### src/rtl/text_console_pkg.sv
// Shared definitions for the text console command processor: opcodes,
// FSM state encoding, character codes and cell/BCD helper functions.
package text_console_pkg;

    localparam logic [3:0] OP_NOP    = 4'd0;
    localparam logic [3:0] OP_SCROLL = 4'd1;
    localparam logic [3:0] OP_CLEAR  = 4'd2;
    localparam logic [3:0] OP_DEC    = 4'd3;
    localparam logic [3:0] OP_HEX    = 4'd4;

    typedef enum logic [2:0] {
        ST_IDLE       = 3'd0,
        ST_SCROLL_CLR = 3'd1,
        ST_FIELD_CLR  = 3'd2,
        ST_CONVERT    = 3'd3,
        ST_FIELD_WR   = 3'd4
    } state_e;

    localparam logic [7:0] CH_ZERO  = 8'd48;
    localparam logic [7:0] CH_A     = 8'd65;
    localparam logic [7:0] CH_MINUS = 8'd45;
    localparam logic [7:0] CH_SPACE = 8'd32;

    // Character-buffer word: colour in the top 12 bits, character in the low byte.
    function automatic logic [31:0] pack_cell(input logic [11:0] color, input logic [7:0] ch);
        return {color, 12'd0, ch};
    endfunction

    // Uppercase ASCII for one hex nibble.
    function automatic logic [7:0] hex_ascii(input logic [3:0] nib);
        if (nib < 4'd10) begin
            return CH_ZERO + {4'd0, nib};
        end else begin
            return CH_A + {4'd0, nib} - 8'd10;
        end
    endfunction

    // Double-dabble correction: add 3 to every BCD digit that is 5 or more.
    function automatic logic [39:0] bcd_adjust(input logic [39:0] v);
        logic [39:0] r;
        r = v;
        for (int i = 0; i < 10; i++) begin
            if (r[4*i +: 4] >= 4'd5) begin
                r[4*i +: 4] = r[4*i +: 4] + 4'd3;
            end else begin
                r[4*i +: 4] = r[4*i +: 4];
            end
        end
        return r;
    endfunction

endpackage

### src/rtl/text_console_ctrl_if.sv
// Command and cell-write bundle of the text console controller.
// master = command source / buffer side, slave = the controller.
interface text_console_ctrl_if #(
    parameter int COLS = 160,
    parameter int ROWS = 45
);
    localparam int XW = $clog2(COLS);
    localparam int YW = $clog2(ROWS);

    logic          cmd_valid;
    logic          cmd_ready;
    logic [3:0]    cmd_op;
    logic [7:0]    cmd_x;
    logic [7:0]    cmd_y;
    logic [11:0]   cmd_color;
    logic [31:0]   cmd_num;
    logic          wr_en;
    logic [XW-1:0] wr_x;
    logic [YW-1:0] wr_y;
    logic [31:0]   wr_data;
    logic [YW-1:0] scroll_offset;

    modport master (
        output cmd_valid, cmd_op, cmd_x, cmd_y, cmd_color, cmd_num,
        input  cmd_ready, wr_en, wr_x, wr_y, wr_data, scroll_offset
    );

    modport slave (
        input  cmd_valid, cmd_op, cmd_x, cmd_y, cmd_color, cmd_num,
        output cmd_ready, wr_en, wr_x, wr_y, wr_data, scroll_offset
    );
endinterface

### src/rtl/text_console_ctrl_bin2bcd.sv
// bin2bcd_seq: sequential double-dabble converter. Loads |i_num| on i_start,
// shifts one bit per cycle, and pulses o_done 33 cycles after the start edge.
module bin2bcd_seq
    import text_console_pkg::*;
(
    input  logic        clk,
    input  logic        rst_n,
    input  logic        i_start,
    input  logic [31:0] i_num,
    output logic        o_done,
    output logic [39:0] o_bcd,
    output logic        o_neg
);
    logic [31:0] r_bin;
    logic [39:0] r_bcd;
    logic        r_neg;
    logic        r_busy;
    logic        r_done;
    logic [5:0]  r_cnt;
    logic [31:0] w_mag;
    logic [39:0] w_adj;

    // Magnitude of the signed input (-2^31 maps to 2^31) and the per-step digit correction.
    always_comb begin
        w_mag = i_num[31] ? (~i_num + 32'd1) : i_num;
        w_adj = bcd_adjust(r_bcd);
    end

    // 32 shift steps, then one cycle to raise done.
    always_ff @(posedge clk or negedge rst_n) begin
        if (!rst_n) begin
            r_bin  <= 32'd0;
            r_bcd  <= 40'd0;
            r_neg  <= 1'b0;
            r_busy <= 1'b0;
            r_done <= 1'b0;
            r_cnt  <= 6'd0;
        end else if (i_start) begin
            r_bin  <= w_mag;
            r_bcd  <= 40'd0;
            r_neg  <= i_num[31];
            r_busy <= 1'b1;
            r_done <= 1'b0;
            r_cnt  <= 6'd0;
        end else if (r_busy) begin
            if (r_cnt == 6'd32) begin
                r_busy <= 1'b0;
                r_done <= 1'b1;
            end else begin
                r_bcd <= {w_adj[38:0], r_bin[31]};
                r_bin <= {r_bin[30:0], 1'b0};
                r_cnt <= r_cnt + 6'd1;
            end
        end else begin
            r_done <= 1'b0;
        end
    end

    assign o_done = r_done;
    assign o_bcd  = r_bcd;
    assign o_neg  = r_neg;
endmodule

### src/rtl/text_console_ctrl.sv
// text_console_ctrl: turns SCROLL / CLEAR / DEC / HEX commands into single-cell
// writes to the character buffer and owns the scanout scroll offset.
// Optional feature: define TEXT_CONSOLE_HEX_EN to enable the HEX opcode;
// without it opcode 4 behaves as a NOP and no hex path is built.
module text_console_ctrl
    import text_console_pkg::*;
#(
    parameter int COLS    = 160,
    parameter int ROWS    = 45,
    parameter int FIELD_W = 12
) (
    input  logic clk,
    input  logic rst_n,
    text_console_ctrl_if.slave bus
);
    localparam int XW = $clog2(COLS);
    localparam int YW = $clog2(ROWS);
    localparam int CW = $clog2(COLS + FIELD_W + 1);

    localparam logic [CW-1:0] CNT_COLS  = CW'(COLS);
    localparam logic [CW-1:0] CNT_FW    = CW'(FIELD_W);
    localparam logic [CW-1:0] CNT_ONE   = CW'(1);
    localparam logic [XW-1:0] X_LAST    = XW'(COLS - 1);
    localparam logic [XW-1:0] X_FW_LAST = XW'(FIELD_W - 1);
    localparam logic [YW-1:0] Y_LAST    = YW'(ROWS - 1);
    localparam logic [7:0]    CMD_Y_MAX = 8'(ROWS - 1);
    localparam logic [7:0]    CMD_X_MAX = 8'(COLS / FIELD_W - 1);
    localparam logic [8:0]    ROWS9     = 9'(ROWS);

    state_e        r_state, w_state_nx;
    logic [CW-1:0] r_cnt, w_cnt_nx;
    logic          r_wr_en, w_wr_en_nx;
    logic [XW-1:0] r_wr_x, w_wr_x_nx;
    logic [YW-1:0] r_wr_y, w_wr_y_nx;
    logic [31:0]   r_wr_data, w_wr_data_nx;
    logic [YW-1:0] r_offset, w_offset_nx, w_offset_inc;
    logic          w_accept, w_start;

    logic [YW-1:0] r_row;
    logic [XW-1:0] r_base_x;
    logic [11:0]   r_color;
    logic [7:0]    w_ymin, w_xc;
    logic [8:0]    w_ysum;
    logic [YW-1:0] w_phys_row;
    logic [XW-1:0] w_base_x, w_fld_x;

    logic          w_done, w_neg;
    logic [39:0]   w_bcd;
    int            w_ndig, w_pos;
    logic [3:0]    w_digit;
    logic [7:0]    w_dec_ch, w_ch;
`ifdef TEXT_CONSOLE_HEX_EN
    logic          r_hex;
    logic [31:0]   r_num;
    logic [7:0]    w_hex_ch;
`endif

    bin2bcd_seq u_bcd (
        .clk     (clk),
        .rst_n   (rst_n),
        .i_start (w_start),
        .i_num   (bus.cmd_num),
        .o_done  (w_done),
        .o_bcd   (w_bcd),
        .o_neg   (w_neg)
    );

    // Command geometry: clamped row/field index, physical row, field base column, next offset.
    always_comb begin
        w_ymin       = (bus.cmd_y > CMD_Y_MAX) ? CMD_Y_MAX : bus.cmd_y;
        w_ysum       = {1'b0, w_ymin} + 9'(r_offset);
        w_phys_row   = (w_ysum >= ROWS9) ? YW'(w_ysum - ROWS9) : YW'(w_ysum);
        w_xc         = (bus.cmd_x > CMD_X_MAX) ? CMD_X_MAX : bus.cmd_x;
        w_base_x     = XW'(int'(w_xc) * FIELD_W);
        w_offset_inc = (r_offset == Y_LAST) ? {YW{1'b0}} : r_offset + YW'(1);
        w_fld_x      = r_base_x + (X_FW_LAST - XW'(r_cnt));
    end

    // Character for field position r_cnt, counted from the right-hand cell.
    always_comb begin
        w_ndig = 1;
        for (int i = 0; i < 10; i++) begin
            w_ndig = (w_bcd[4*i +: 4] != 4'd0) ? i + 1 : w_ndig;
        end
        w_pos   = int'(r_cnt);
        w_digit = 4'(w_bcd >> (4 * w_pos));
        if (w_pos < w_ndig) begin
            w_dec_ch = CH_ZERO + {4'd0, w_digit};
        end else if (w_pos == w_ndig) begin
            w_dec_ch = w_neg ? CH_MINUS : CH_SPACE;
        end else begin
            w_dec_ch = CH_SPACE;
        end
`ifdef TEXT_CONSOLE_HEX_EN
        w_hex_ch = (w_pos < 8) ? hex_ascii(4'(r_num >> (4 * w_pos))) : CH_SPACE;
        w_ch     = r_hex ? w_hex_ch : w_dec_ch;
`else
        w_ch     = w_dec_ch;
`endif
    end

    // Next-state and next-output logic; each busy state emits one cell per cycle.
    always_comb begin
        w_state_nx   = r_state;
        w_cnt_nx     = r_cnt;
        w_wr_en_nx   = 1'b0;
        w_wr_x_nx    = r_wr_x;
        w_wr_y_nx    = r_wr_y;
        w_wr_data_nx = r_wr_data;
        w_offset_nx  = r_offset;
        w_accept     = 1'b0;
        w_start      = 1'b0;
        case (r_state)
            ST_IDLE: begin
                if (bus.cmd_valid) begin
                    w_accept = 1'b1;
                    w_cnt_nx = {CW{1'b0}};
                    case (bus.cmd_op)
                        OP_SCROLL: begin
                            w_state_nx  = ST_SCROLL_CLR;
                            w_offset_nx = w_offset_inc;
                        end
                        OP_CLEAR: w_state_nx = ST_FIELD_CLR;
                        OP_DEC: begin
                            w_state_nx = ST_CONVERT;
                            w_start    = 1'b1;
                        end
`ifdef TEXT_CONSOLE_HEX_EN
                        OP_HEX:   w_state_nx = ST_FIELD_WR;
                        OP_NOP:   w_state_nx = ST_IDLE;
`else
                        OP_NOP, OP_HEX: w_state_nx = ST_IDLE;
`endif
                        default:  w_state_nx = ST_IDLE;
                    endcase
                end else begin
                    w_accept = 1'b0;
                end
            end
            ST_SCROLL_CLR: begin
                if (r_cnt == CNT_COLS) begin
                    w_state_nx = ST_IDLE;
                end else begin
                    w_wr_en_nx   = 1'b1;
                    w_wr_x_nx    = X_LAST - XW'(r_cnt);
                    w_wr_y_nx    = r_row;
                    w_wr_data_nx = 32'd0;
                    w_cnt_nx     = r_cnt + CNT_ONE;
                end
            end
            ST_FIELD_CLR: begin
                if (r_cnt == CNT_FW) begin
                    w_state_nx = ST_IDLE;
                end else begin
                    w_wr_en_nx   = 1'b1;
                    w_wr_x_nx    = w_fld_x;
                    w_wr_y_nx    = r_row;
                    w_wr_data_nx = 32'd0;
                    w_cnt_nx     = r_cnt + CNT_ONE;
                end
            end
            ST_CONVERT: begin
                // The first cell goes out on the same edge that sees done.
                if (w_done) begin
                    w_wr_en_nx   = 1'b1;
                    w_wr_x_nx    = w_fld_x;
                    w_wr_y_nx    = r_row;
                    w_wr_data_nx = pack_cell(r_color, w_ch);
                    w_cnt_nx     = r_cnt + CNT_ONE;
                    w_state_nx   = ST_FIELD_WR;
                end else begin
                    w_state_nx = ST_CONVERT;
                end
            end
            ST_FIELD_WR: begin
                if (r_cnt == CNT_FW) begin
                    w_state_nx = ST_IDLE;
                end else begin
                    w_wr_en_nx   = 1'b1;
                    w_wr_x_nx    = w_fld_x;
                    w_wr_y_nx    = r_row;
                    w_wr_data_nx = pack_cell(r_color, w_ch);
                    w_cnt_nx     = r_cnt + CNT_ONE;
                end
            end
            default: w_state_nx = ST_IDLE;
        endcase
    end

    // State, counter, scroll offset and registered write port.
    always_ff @(posedge clk or negedge rst_n) begin
        if (!rst_n) begin
            r_state   <= ST_IDLE;
            r_cnt     <= {CW{1'b0}};
            r_wr_en   <= 1'b0;
            r_wr_x    <= {XW{1'b0}};
            r_wr_y    <= {YW{1'b0}};
            r_wr_data <= 32'd0;
            r_offset  <= {YW{1'b0}};
        end else begin
            r_state   <= w_state_nx;
            r_cnt     <= w_cnt_nx;
            r_wr_en   <= w_wr_en_nx;
            r_wr_x    <= w_wr_x_nx;
            r_wr_y    <= w_wr_y_nx;
            r_wr_data <= w_wr_data_nx;
            r_offset  <= w_offset_nx;
        end
    end

    // Operand capture on accept; SCROLL clears the row at the pre-advance offset.
    always_ff @(posedge clk or negedge rst_n) begin
        if (!rst_n) begin
            r_row    <= {YW{1'b0}};
            r_base_x <= {XW{1'b0}};
            r_color  <= 12'd0;
`ifdef TEXT_CONSOLE_HEX_EN
            r_hex    <= 1'b0;
            r_num    <= 32'd0;
`endif
        end else if (w_accept) begin
            r_row    <= (bus.cmd_op == OP_SCROLL) ? r_offset : w_phys_row;
            r_base_x <= w_base_x;
            r_color  <= bus.cmd_color;
`ifdef TEXT_CONSOLE_HEX_EN
            r_hex    <= (bus.cmd_op == OP_HEX);
            r_num    <= bus.cmd_num;
`endif
        end
    end

    assign bus.cmd_ready     = (r_state == ST_IDLE);
    assign bus.wr_en         = r_wr_en;
    assign bus.wr_x          = r_wr_x;
    assign bus.wr_y          = r_wr_y;
    assign bus.wr_data       = r_wr_data;
    assign bus.scroll_offset = r_offset;
endmodule

### src/flat_wrapper.sv
// flat-port wrapper written by rule: the top's interface ports become plain ports
module text_console_ctrl_flat import text_console_pkg::*;
#(
    parameter int COLS    = 160,
    parameter int ROWS    = 45,
    parameter int FIELD_W = 12
)
  (clk, rst_n, bus_cmd_valid, bus_cmd_op, bus_cmd_x, bus_cmd_y, bus_cmd_color, bus_cmd_num, bus_cmd_ready, bus_wr_en, bus_wr_x, bus_wr_y, bus_wr_data, bus_scroll_offset);
  text_console_ctrl_if #(.COLS(COLS), .ROWS(ROWS)) bus_i ();
  input  logic clk;
  input  logic rst_n;
  input wire logic [$bits(bus_i.cmd_valid)-1:0] bus_cmd_valid;
  input wire logic [$bits(bus_i.cmd_op)-1:0] bus_cmd_op;
  input wire logic [$bits(bus_i.cmd_x)-1:0] bus_cmd_x;
  input wire logic [$bits(bus_i.cmd_y)-1:0] bus_cmd_y;
  input wire logic [$bits(bus_i.cmd_color)-1:0] bus_cmd_color;
  input wire logic [$bits(bus_i.cmd_num)-1:0] bus_cmd_num;
  output wire logic [$bits(bus_i.cmd_ready)-1:0] bus_cmd_ready;
  output wire logic [$bits(bus_i.wr_en)-1:0] bus_wr_en;
  output wire logic [$bits(bus_i.wr_x)-1:0] bus_wr_x;
  output wire logic [$bits(bus_i.wr_y)-1:0] bus_wr_y;
  output wire logic [$bits(bus_i.wr_data)-1:0] bus_wr_data;
  output wire logic [$bits(bus_i.scroll_offset)-1:0] bus_scroll_offset;
  assign bus_i.cmd_valid = bus_cmd_valid;
  assign bus_i.cmd_op = bus_cmd_op;
  assign bus_i.cmd_x = bus_cmd_x;
  assign bus_i.cmd_y = bus_cmd_y;
  assign bus_i.cmd_color = bus_cmd_color;
  assign bus_i.cmd_num = bus_cmd_num;
  assign bus_cmd_ready = bus_i.cmd_ready;
  assign bus_wr_en = bus_i.wr_en;
  assign bus_wr_x = bus_i.wr_x;
  assign bus_wr_y = bus_i.wr_y;
  assign bus_wr_data = bus_i.wr_data;
  assign bus_scroll_offset = bus_i.scroll_offset;
  text_console_ctrl #(.COLS(COLS), .ROWS(ROWS), .FIELD_W(FIELD_W)) u_core (.clk(clk), .rst_n(rst_n), .bus(bus_i));
endmodule
### config.mk
export PLATFORM = asap7
export DESIGN_NAME = text_console_ctrl_flat
export DESIGN_NICKNAME = d
export VERILOG_FILES = /design/src/rtl/text_console_pkg.sv /design/src/rtl/text_console_ctrl_if.sv /design/src/rtl/text_console_ctrl_bin2bcd.sv /design/src/rtl/text_console_ctrl.sv /design/src/flat_wrapper.sv
export SDC_FILE = /design/constraint.sdc
export NUM_CORES = 1
export LEC_CHECK = 0
export BUFFER_PORTS_ARGS = -buffer_cell BUFx2_ASAP7_75t_R
export CORE_MARGIN = 1.2
export CORE_UTILIZATION = 50
export CORNER = BC
export DETAILED_ROUTE_END_ITERATION = 8
export MAX_ROUTING_LAYER = M5
export PLACE_DENSITY = 0.69
export SETUP_SLACK_MARGIN = 50.0
export SKIP_LAST_GASP = 1
export SLEW_MARGIN = 5
export SYNTH_ARGS = -nofsm -noshare
export SYNTH_HDL_FRONTEND = slang
export SYNTH_SLANG_ARGS = --single-unit
### constraint.sdc
# times in ps, capacitances in fF
create_clock -name clk -period 1134 [get_ports clk]
set_clock_uncertainty 5 [all_clocks]
set_input_delay 340.2 -clock clk [delete_from_list [all_inputs] [get_ports clk]]
set_output_delay 340.2 -clock clk [all_outputs]
set_load 1 [all_outputs]
After elaboration in Yosys (flattened, before gate mapping)
Cells that the tools add are included.
{"block": "op_classes", "addsub": 20, "n_mul": 1, "n_div": 0, "order_cmp": 14, "eq_ne": 22, "n_shift": 1, "mux": 76, "n_bitwise": 1, "n_reduce_logical": 21}
{"operator": "$mux 32", "n": 16}
{"operator": "$pmux 32 s4", "n": 1}
{"operator": "$mux 40", "n": 3}
{"operator": "$mux 8", "n": 11}
{"operator": "$mux 6", "n": 9}
{"operator": "$reduce_bool 4->1", "n": 11}
{"operator": "$ge 4x3->1 const B", "n": 10}
{"operator": "$mux 4", "n": 10}
{"operator": "$shr 40x10->4", "n": 1}
{"operator": "$add 4x2->4 const B", "n": 9}
{"operator": "$add 32x1->32 const B", "n": 1}
{"operator": "$eq 9x32->1", "n": 1}
{"operator": "$lt 9x32->1", "n": 1}
{"operator": "$not 32->32", "n": 1}
{"operator": "$pmux 8 s4", "n": 1}
{"operator": "$pmux 8 s3", "n": 1}
{"operator": "$pmux 6 s3", "n": 1}
{"operator": "$mux 3", "n": 5}
{"operator": "$mux 1", "n": 14}
{"operator": "$ne 2x2->1 const B", "n": 7}
{"operator": "$add 6x1->6 const B", "n": 2}
{"operator": "$eq 6x6->1 const B", "n": 2}
{"operator": "$pmux 3 s4", "n": 1}
{"operator": "$reduce_and 5->1", "n": 2}
{"operator": "31 further kinds", "n": 35}
{"block": "word_totals", "regBits": 169, "latch_bits": 0, "ramBits": 0, "rom_bits": 0, "inputBits": 67, "out_inout_bits": 54, "wordCells": 172, "memories": 0}

Depth between registers and ports, before layout
Gate-level depths: netlist of the first run.
{"block": "depth", "ltp_word": 15, "mapped_depth": 13, "ltp_nobuf": 12}

Cells and area by module
From an unflattened synthesis of the first run, not the netlist that was laid out.
{"block": "unflattened", "hier_cells": 1184, "area_unflattened_um2": 154.708}
{"module": "bin2bcd_seq", "n_inst": 1, "cells_per_inst": 606, "area_per_inst_um2": 78.776}
{"module": "text_console_ctrl", "n_inst": 1, "cells_per_inst": 578, "area_per_inst_um2": 75.933}

Worst setup path before layout of the first run
OpenSTA, ideal clock, no wires.
{"block": "synth_path", "path_type": "input port to flip-flop", "start": "in bus_cmd_y[5]", "end": "reg u_core.r_row[3]", "arrival_time_ps": 623.0, "t_required_ps": 1114.4, "path_slack_ps": 491.3, "stages": 12, "n_path_buf": 1, "cell_sequence": "OR3x2 > OAI21x1 > AND3x1 > FAx1 > NAND2x1 > AO21x1 > OA211x2 > BUFx6f > AO211x2 > AO31x2 > AO221x1 > AND2x2"}
{"block": "synth_via", "elab_chain_len": 6, "word_cells_on_any_way": 7, "cone_classes": "add/sub: 2; order compare: 2; mux: 3"}
{"element": "start, declared", "line_no": "flat_wrapper.sv:15", "rtl": "input wire logic [$bits(bus_i.cmd_y)-1:0] bus_cmd_y;"}
{"element": "$gt 8x6->1", "line_no": "text_console_ctrl.sv:70", "rtl": "w_ymin = (bus.cmd_y > CMD_Y_MAX) ? CMD_Y_MAX : bus.cmd_y;"}
{"element": "$mux 8 *", "line_no": "text_console_ctrl.sv:70"}
{"element": "$add 8x6->9 *", "line_no": "text_console_ctrl.sv:71", "rtl": "w_ysum = {1'b0, w_ymin} + 9'(r_offset);"}
{"element": "$ge 9x6->1 or $sub 6x6->6 (tied branches)", "line_no": "text_console_ctrl.sv:72", "rtl": "w_phys_row = (w_ysum >= ROWS9) ? YW'(w_ysum - ROWS9) : YW'(w_ysum);"}
{"element": "$mux 6 *", "line_no": "text_console_ctrl.sv:72"}
{"element": "$mux 6 *", "line_no": "text_console_ctrl.sv:222", "rtl": "r_row <= (bus.cmd_op == OP_SCROLL) ? r_offset : w_phys_row;"}
{"element": "end signal, assigned", "line_no": "text_console_ctrl.sv:214", "rtl": "r_row <= {YW{1'b0}};"}
{"element": "end signal, assigned", "line_no": "text_console_ctrl.sv:222"}
{"element": "end, declared", "line_no": "text_console_ctrl.sv:39", "rtl": "logic [YW-1:0] r_row;"}
Mark *: on every way between the ends. The rest lies on a longest branch, timed or not.
A chain may end at the register's enable or synchronous reset.

Worst setup path after layout of the first run
{"block": "layout_path", "start": "in bus_cmd_y[7]", "end": "reg u_core.r_row[3]"}
Same word-level chain as after synthesis.

==> flow_summary.ini, run 1 <==
[clocking]
ctsHoldBuffers = 0
cts.clk_slew.worst_paths_ps = 15
cts.sinks = 155
cts_setup_buffers = 0
clockRootBuffer = BUFx4
numCtsBuffers = 17
clk_latency_ps = 66
cts_resized = 0
max-clock-path-buffers = 2
htreeDepth = 4
cts_tree = done

[route]
route.vias.total = 10600
drt_iter0_markers = 268
wirelength_um = 2820
vias_per_cell = 7.27
route.m3.wl_um = 1340
firstDrtPassIters = 4
antenna_left = 0
drc_errors = 0
wl_m2_um = 1170
post_drt_wl_per_cell_um = 1.94
wl_m4_um = 212

[timing]
slew_viol_final = 0
worst_slew_pin_slew_ps = 207
timing.slew.headroom = 0.355
setup_violations = 0
hold_ws_ps = 32.4
period_minus_slack_ps = 611
fmax_ghz = 1.64
finalHoldViolations = 0
setup_tns_ps = 0
rsz0062_at_grt = false
post-route-period-util = 0.539

[placed_design]
dp_hpwl_um = 1990
dp.cells = 1427
gp_congestion = 0.603
placed_area_sq_um = 163
port_buffers = 106

[min_path]
hp-class = reg2reg

[synth]
async_reset_ff_frac = 1.00
synth-seq-area-share = 0.389
synth_top_area_cell = DFFASRHQNx1
synthFlopType = DFFASRHQNx1
ys_ff_latch = 155
syn_inst = 1121
yosysTopAreaCellShare = 0.389
netlist_area_sq_um = 151
synth_cell_types = 46
yosys_warnings = 1
avgSynthCellArea_sq_um = 0.135
synth.top_cells.by_area = DFFASRHQNx1, NAND2x1, AO21x1

[power]
ir_worst_vdd_uv = 2360
powerDensity_nw_per_um2 = 6730
leakagePower_nw = 86.5
p_total_w = 0.00114

[floorplan]
initial_utilization = 0.513
die-area_sq_um = 392
ios = 121
core_area_sq_um = 295
fp.dieW_um = 19.8
num_rows = 63
fp.dieH_um = 19.8

[finish]
area.growth.synth_to_final_pct = 11.9
fin_area_sq_um = 169
ff_latch_area_sq_um = 58.8
num_antenna_cells = 0
final.fill_count = 1600
drive_gt1_frac = 0.291
final_net_count = 1391
multiInputGateArea_sq_um = 79.7
fin_cells = 1459

[critical_path]
start_kind = input pin
cp_data_required_time_ps = 1175
arrival_ps = 653
crit_fanout = 8
critPathCaptureType = register
critical_path_class = in2reg

[global_routing]
grt_pass1_wl_um = 4650
grt_use_total = 0.116
grt-ovfl-total = 0
grt_max_degree = 66
grt_pass1_vias = 9863

[run_status]
status = finished clean

[run]
drv_cap = 0
critical path, cell delays in order:
cell     delay [ps]
BUFx2            16
OR3x2            34
OAI21x1          17
AND3x1           24
FAx1             72
NAND2x1          18
AO21x1           13
OA211x2          27
AO211x2          24
AO31x2           26
AO221x1          23
AND2x2           14
kinds of logic (layout without fill, tap and decap cells):
family | count (synthesis) | count (layout) | share of synthesized area
simple gates | 349 | 349 | 0.210
compound gates | 330 | 330 | 0.244
buf+inv | 217 | 262 | 0.0842
flops | 155 | 155 | 0.389
xor+xnor | 63 | 63 | 0.0669
fa+ha+maj | 5 | 5 | 0.00627
other cells | 2 | 169 | 0.000578
path summary, 6_finish.rpt:
kind	start	end	slack, ps	cells past startpoint
setup / recovery	bus_cmd_y[7]	u_core.r_row[3]$_DFFE_PN0P_	523	12
hold / removal	u_core.r_color[2]$_DFFE_PN0P_	u_core.bus.wr_data[22]$_DFFE_PN0P_	32	1
setup reg to reg	u_core.r_cnt[2]$_DFFE_PN0P_	u_core.bus.wr_x[7]$_DFFE_PN0P_	760	12
hold reg to reg	u_core.r_color[2]$_DFFE_PN0P_	u_core.bus.wr_data[22]$_DFFE_PN0P_	32	1
max in group asynchronous	rst_n	u_core.r_cnt[7]$_DFFE_PN0P_	723	2
min in group asynchronous	rst_n	u_core.r_row[5]$_DFFE_PN0P_	282	1
per-layer routing:
| metal | vias up | global-route usage | share of wire |
|---|---|---|---|
| M7 | - | - | 0 |
| M6 | 0 | - | 0 |
| M1 | 4068 | - | - |
| M2 | 5933 | 0.220 | 0.42 |
| M4 | 86 | 0.0166 | 0.075 |
| M3 | 527 | 0.173 | 0.48 |
| M5 | 0 | 0.0250 | 0.033 |
flip-flops by register name, summed over array words and instances, names as in the netlist:
| signal | count |
|---|---|
| u_core.r_state | 3 |
| u_core.u_bcd.r_busy | 1 |
| u_core.bus.wr_en | 1 |
| u_core.r_color | 12 |
| u_core.u_bcd.o_done | 1 |
| u_core.r_base_x | 6 |
| u_core.bus.wr_x | 8 |
| u_core.r_cnt | 8 |
| u_core.bus.scroll_offset | 6 |
| u_core.u_bcd.o_neg | 1 |
| u_core.bus.wr_data | 18 |
| u_core.r_row | 6 |
| u_core.bus.wr_y | 6 |
| u_core.u_bcd.o_bcd | 40 |
| u_core.u_bcd.r_cnt | 6 |
| u_core.u_bcd.r_bin | 32 |
cell usage after synthesis, drive strengths merged, types with 3 or more instances:
master and number:
DFFASRHQN 155, NAND2 141, INV 119, AO21 118, BUF 98, OA211 78
OR3 47, XNOR2 44, AND3 41, AND2 34, OA21 34, NOR2 22
OAI22 19, OR4 19, XOR2 19, OAI21 17, AO32 16, AOI21 16
OR2 16, AND4 15, AOI211 11, OR5 6, AND5 4, AO221 4
FA 4, AO22 3, AO31 3, AO33 3, NOR3 3
power breakdown:
part / leakage [nW] / internal, W / total [W] / switching [W]
logic: 64.5 / 0.000305 / 0.000542 / 0.000236
clock network: 4.51 / 0.0000950 / 0.000191 / 0.0000965
registers: 17.5 / 0.000298 / 0.000405 / 0.000107
per-stage QoR:
| step | worst slack [ps] | util |
|---|---|---|
| 2_1_floorplan | 491 | - |
| 3_3_place_gp | 466 | 0.552 |
| 3_5_place_dp | 462 | 0.553 |
| 4_1_cts | 525 | 0.574 |
| 5_1_grt | 514 | 0.574 |
| 6_report | 523 | 0.574 |
cells in the final DEF, fill, tap and decap left out, drive strengths merged, types with 22 or more instances in the layout:
master	Yosys	final
BUF	98	129
NOR2	22	22
OA21	34	34
AND2	34	34
TIEHI	1	155
DFFASRHQN	155	155
AND3	41	41
XNOR2	44	44
OA211	78	78
NAND2	141	141
AO21	118	118
INV	119	128
OR3	47	47
cell type report:
cell class                      count  share of cell area
Tie cell                          169              0.0437
Clock inverter                     14              0.0152
Timing Repair Buffer              111              0.0497
Tap cell                          126              0.0217
Sequential cell                   155               0.347
Clock buffer                       18              0.0203
Inverter                          119              0.0311
Multi-Input combinational cell    747               0.471
Note: power is estimated with default switching activity, not from simulation.
==> inputs of run 2 (changes only) <==
--- a/config.mk
+++ b/config.mk
@@ -5,13 +5,14 @@
 export SDC_FILE = /design/constraint.sdc
 export NUM_CORES = 1
 export LEC_CHECK = 0
+export ABC_AREA = 1
 export BUFFER_PORTS_ARGS = -buffer_cell BUFx2_ASAP7_75t_R
 export CORE_MARGIN = 1.2
 export CORE_UTILIZATION = 50
 export CORNER = BC
 export DETAILED_ROUTE_END_ITERATION = 8
 export MAX_ROUTING_LAYER = M5
-export PLACE_DENSITY = 0.69
+export PLACE_DENSITY = 0.72
 export SETUP_SLACK_MARGIN = 50.0
 export SKIP_LAST_GASP = 1
 export SLEW_MARGIN = 5
==> constraint.sdc (replaced) <==
# times in ps, capacitances in fF
create_clock -name clk -period 553 [get_ports clk]
set_clock_uncertainty 5 [all_clocks]
set_input_delay 165.9 -clock clk [delete_from_list [all_inputs] [get_ports clk]]
set_output_delay 165.9 -clock clk [all_outputs]
set_load 1 [all_outputs]
==> flow_summary.ini, run 2 <==
[clocking]
cts_tree = done
ctsHoldBuffers = 0
cts.clk_slew.worst_paths_ps = 12
clk_latency_ps = 64
cts.sinks = 155
htreeDepth = 4
cts_setup_buffers = 0
cts_resized = 0
numCtsBuffers = 17
max-clock-path-buffers = 2
clockRootBuffer = BUFx4

[power]
ir_worst_vdd_uv = 4480
p_total_w = 0.00234
powerDensity_nw_per_um2 = 13900
leakagePower_nw = 83.2

[route]
antenna_left = 0
drc_errors = 0
vias_per_cell = 6.90
drt_iter0_markers = 247
post_drt_wl_per_cell_um = 1.87
firstDrtPassIters = 4
wirelength_um = 2830
route.vias.total = 10400

[floorplan]
die-area_sq_um = 385
fp.dieW_um = 19.6
num_rows = 63
ios = 121
fp.dieH_um = 19.6
core_area_sq_um = 292
initial_utilization = 0.507

[global_routing]
grt_pass1_wl_um = 4630
grt-ovfl-total = 0
grt_max_degree = 67
grt_use_total = 0.117
grt_pass1_vias = 9659

[critical_path]
r2r_start = u_core.r_cnt[1]$_DFFE_PN0P_
startpoint = bus_cmd_y[6]
worst_path_most_repeated_cell = OAI21x1
worstRegToRegCells = 7
critical_path_class = in2reg
regToRegSetupSlack_ps = 162
max_stage_delay_ps = 40
critPathCaptureType = register
arrival_ps = 454
worstPathCellList = BUFx2, NOR2x2, NAND2x2, OAI21x1, NAND2x1, INVx1, FAx1, INVx1, OR2x2, NAND2x1, OAI21x1, INVx2, OAI21x1, NOR2x1, OAI21x1, NAND2x2
cp_data_required_time_ps = 602
start_kind = input pin
r2r-end = u_core.bus.wr_data[31]$_DFFE_PN0P_
cpMaxStageDelayCell = FAx1
crit_fanout = 8

[timing]
post-route-period-util = 0.733
finalHoldViolations = 0
timing.slew.headroom = 0.383
fin_ws_ps = 147
fmax_ghz = 2.47
slew_viol_final = 0
period_minus_slack_ps = 406
worst_slew_pin_slew_ps = 198
rsz0062_at_grt = false
setup_violations = 0
setup_tns_ps = 0

[synth]
synth-seq-area-share = 0.397
synth_top_area_cell = DFFASRHQNx1
ys_ff_latch = 155
syn_inst = 1129
synth.most_common_cell = INVx1
yosys_warnings = 1
synth_cell_types = 40
async_reset_ff_frac = 1.00
synth.top_cells.by_area = DFFASRHQNx1, AO21x1, INVx1
avgSynthCellArea_sq_um = 0.131
yosysTopAreaCellShare = 0.397
synthFlopType = DFFASRHQNx1
netlist_area_sq_um = 148
synth_common_cells = INVx1, DFFASRHQNx1, AO21x1

[placed_design]
gp_congestion = 0.626
port_buffers = 106
dp_slack_ps = 89.5
dp_hpwl_um = 2080

[finish]
area.growth.synth_to_final_pct = 13.7
drive_gt1_frac = 0.226
num_antenna_cells = 0
final_net_count = 1445
final_cell_mix = INVx1, DFFASRHQNx1, TIEHIx1, AO21x1, BUFx2
mostFrequentLayoutCell = INVx1
largest_register_ffs = 40

[min_path]
hp-start = u_core.u_bcd.r_busy$_DFF_PN0_
worstHoldPathCells = 1
min_to = u_core.u_bcd.o_done$_DFFE_PN0P_
hp-class = reg2reg

[run]
drv_cap = 0

[run_status]
status = finished clean
-- run 2: cell types whose count changed after synthesis, sizes merged, moves of 42 or more --
cell,before,now
INV,119,227
OA211,78,2
NAND2,141,71
BUF,98,56
NOR2,22,77
OR3,47,0
AO22,3,52
-- run 2: cell families after synthesis --
kind of cell | count (synthesis) | share of synthesized area
AO/OA/AOI/OAI | 351 | 0.261
buffers and inverters | 283 | 0.0967
AND/OR/NAND/NOR | 269 | 0.169
flip-flops | 155 | 0.397
XOR/XNOR | 65 | 0.0705
adder cells (fa/ha/maj) | 4 | 0.00551
other | 2 | 0.000590
-- run 2: where the power goes --
group	internal (W)	leakage [nW]	switching [W]
Sequential	0.000589	16.9	0.000127
Clock	0.000197	4.24	0.000178
Combinational	0.000576	62.1	0.000669
Total	0.00136	83.2	0.000974
-- run 2: layout make-up --
| type | count | area [sq um] |
|---|---|---|
| clock buffers | 20 | 3.69 |
| clock inverters | 12 | 1.27 |
| fillers | 1638 | 124 |
| inverters | 227 | 10.2 |
| multi-input cells | 689 | 75.0 |
| flip-flops and latches | 155 | 58.8 |
| well taps | 126 | 3.67 |
| tie cells | 169 | 7.39 |
| repair buffers | 115 | 8.59 |
-- run 2: worst max path at each step --
stage | to | cells past startpoint
after floorplan | u_core.r_row[4]$_DFFE_PN0P_ | 15
after global placement | u_core.r_row[4]$_DFFE_PN0P_ | 16
after detailed placement | u_core.r_row[4]$_DFFE_PN0P_ | 16
after CTS | u_core.r_row[4]$_DFFE_PN0P_ | 16
after global routing | u_core.r_row[4]$_DFFE_PN0P_ | 16
final | u_core.r_row[4]$_DFFE_PN0P_ | 16
-- run 2: metrics by stage --
| stage | area, sq um | util | hold WS (ps) | cells |
|---|---|---|---|---|
| 2_1_floorplan | 155 | - | 31.1 | 1296 |
| 3_3_place_gp | 164 | 0.560 | 33.2 | 1481 |
| 3_5_place_dp | 164 | 0.560 | 33.6 | 1481 |
| 4_1_cts | 169 | 0.577 | 32.8 | 1513 |
| 5_1_grt | 169 | 0.577 | 33.1 | 1513 |
| 6_report | 169 | 0.577 | 32.2 | 1513 |
-- run 2: worst max-delay path, delay by kind of cell --
kind,cells,cell delay (ps)
AND/OR/NAND/NOR,7,105
buffers and inverters,4,54
adder cells (fa/ha/maj),1,40
AO/OA/AOI/OAI,4,86
-- run 2: layer usage --
| layer | global-route usage | wire length, um | vias to the layer above |
|---|---|---|---|
| M7 | - | 0 | - |
| M6 | - | 0 | 0 |
| M5 | 0.0258 | 96 | 0 |
| M4 | 0.0176 | 229 | 89 |
| M3 | 0.181 | 1390 | 518 |
| M2 | 0.216 | 1110 | 5804 |
| M1 | - | - | 4026 |
==> inputs of run 3 (changes only) <==
--- a/config.mk
+++ b/config.mk
@@ -5,14 +5,14 @@
 export SDC_FILE = /design/constraint.sdc
 export NUM_CORES = 1
 export LEC_CHECK = 0
-export ABC_AREA = 1
+export ABC_AREA = 0
 export BUFFER_PORTS_ARGS = -buffer_cell BUFx2_ASAP7_75t_R
 export CORE_MARGIN = 1.2
 export CORE_UTILIZATION = 50
 export CORNER = BC
 export DETAILED_ROUTE_END_ITERATION = 8
 export MAX_ROUTING_LAYER = M5
-export PLACE_DENSITY = 0.72
+export PLACE_DENSITY = 0.69
 export SETUP_SLACK_MARGIN = 50.0
 export SKIP_LAST_GASP = 1
 export SLEW_MARGIN = 5
==> constraint.sdc (replaced) <==
# times in ps, capacitances in fF
create_clock -name clk -period 410 [get_ports clk]
set_clock_uncertainty 5 [all_clocks]
set_input_delay 123 -clock clk [delete_from_list [all_inputs] [get_ports clk]]
set_output_delay 123 -clock clk [all_outputs]
set_load 1 [all_outputs]
==> flow_summary.ini, run 3 (synthesis results as in run 1) <==
[run_status]
status = finished clean

[route]
post_drt_wl_per_cell_um = 1.89
drc_errors = 0
route.m3.wl_um = 1350
drt_iter0_markers = 348
wirelength_um = 2790
wl_m2_um = 1140
wl_m4_um = 208
route.vias.total = 10600
antenna_left = 0
vias_per_cell = 7.17
firstDrtPassIters = 4

[critical_path]
start_kind = input pin
crit_family = compound AO/OA/AOI/OAI gates
arrival_ps = 391
crit_buf_inv = 1
worstRegToRegCells = 8
cp_num_cells = 12
cp_data_required_time_ps = 450
worstPathCellList = BUFx2, OA211x2, OAI21x1, AND3x1, FAx1, MAJx2, OA221x2, AO21x1, NAND2x1, AO31x2, AO221x1, AND2x2
startpoint = bus_cmd_y[2]
critPathCaptureType = register
r2r_start = u_core.r_cnt[4]$_DFFE_PN0P_
cpMaxStageDelayCell = AO31x2
critical_path_class = in2reg
crit_fanout = 8
max_stage_delay_ps = 31

[floorplan]
initial_utilization = 0.513
core_area_sq_um = 295
num_rows = 63
ios = 121
fp.dieH_um = 19.8
die-area_sq_um = 392
fp.dieW_um = 19.8

[finish]
final_cell_mix = DFFASRHQNx1, TIEHIx1, NAND2x1, AO21x1, INVx1
num_antenna_cells = 0
drive_gt1_frac = 0.302
final_net_count = 1412
fin_util = 0.575
fin_cells = 1479
final.fill_count = 1610
largest_register_ffs = 40
area.growth.synth_to_final_pct = 12.2

[timing]
hold_ws_ps = 33.0
fmax_ghz = 2.85
slew_viol_final = 0
finalHoldViolations = 0
period_minus_slack_ps = 351
worst_slew_pin_slew_ps = 136
timing.slew.headroom = 0.576
rsz0062_at_grt = false
post-route-period-util = 0.856
setup_violations = 0
setup_tns_ps = 0

[min_path]
worstHoldPathCells = 1
hp-class = reg2reg
hp-start = u_core.r_color[4]$_DFFE_PN0P_

[power]
ir_worst_vdd_uv = 4920
powerDensity_nw_per_um2 = 18400
leakagePower_nw = 88.1

[clocking]
cts.sinks = 155
max-clock-path-buffers = 2
htreeDepth = 4
cts_tree = done
cts_resized = 0
clockRootBuffer = BUFx4
numCtsBuffers = 17
cts_setup_buffers = 0
cts.clk_slew.worst_paths_ps = 12
ctsHoldBuffers = 0
clk_latency_ps = 63

[placed_design]
port_buffers = 106
gp_congestion = 0.597
dp.cells = 1448
dp_hpwl_um = 2040

[global_routing]
grt-ovfl-total = 0
grt_max_degree = 51
grt_pass1_vias = 9809
grt_pass1_wl_um = 4580
grt_use_total = 0.114

[run]
drv_cap = 0
## run 3: cell types whose count changed in the layout (fill, tap and decap cells not counted), sizes merged, moves of 19 or more
cell,previous run,this run
OAI21,48,17
OA211,2,78
INV,238,128
NOR2,77,22
AO22,52,3
OR3,0,47
NAND2,71,141
BUF,135,154
XNOR2,7,44
XOR2,58,19
## run 3: power breakdown
group	total [W]	internal, W	switching (W)
Combinational	0.00153	0.000850	0.000678
Clock	0.000498	0.000272	0.000226
Sequential	0.00110	0.000827	0.000271
## run 3: cell type report
cell class / instances / area (sq um) / area share
Multi-Input combinational cell: 747 / 79.7 / 0.470
Sequential cell: 155 / 58.8 / 0.346
Timing Repair Buffer: 132 / 10.2 / 0.0601
Tie cell: 169 / 7.39 / 0.0436
Inverter: 119 / 5.26 / 0.0310
Clock buffer: 22 / 3.89 / 0.0229
Tap cell: 126 / 3.67 / 0.0217
Clock inverter: 9 / 0.787 / 0.00464
## run 3: final timing paths
check	endpoint	slack, ps
min in group asynchronous	u_core.bus.scroll_offset[0]$_DFFE_PN0P_	62
max in group asynchronous	u_core.bus.wr_data[3]$_DFFE_PN0P_	241
max	u_core.r_row[3]$_DFFE_PN0P_	59
max reg2reg	u_core.bus.wr_x[3]$_DFFE_PN0P_	84
min reg2reg	u_core.bus.wr_data[24]$_DFFE_PN0P_	33
min	u_core.bus.wr_data[24]$_DFFE_PN0P_	33
## run 3: worst register-to-register path, stage by stage (launching register included)
cell,delay (ps)
DFFASRHQNx1,66
AND4x1,37
AND5x1,36
OA22x2,31
AND2x2,28
INVx2,29
BUFx3,55
OAI21x1,9
OA21x2,17
## run 3: metrics by stage
step	total power, W	worst slack [ps]	cell area (sq um)
global placement	0.00262	0.368	165
global route	0.00324	53.4	170
floorplan	0.00248	-15.4	159
finish	0.00312	58.9	170
CTS	0.00313	61.4	170
detailed placement	0.00264	-1.20	165
## run 3: per-layer routing
metal | share of wire | GRT usage | vias up
M7 | 0 | - | -
M6 | 0 | - | 0
M5 | 0.033 | 0.0261 | 0
M4 | 0.075 | 0.0179 | 79
M3 | 0.48 | 0.173 | 484
M2 | 0.41 | 0.212 | 5928
M1 | - | - | 4109
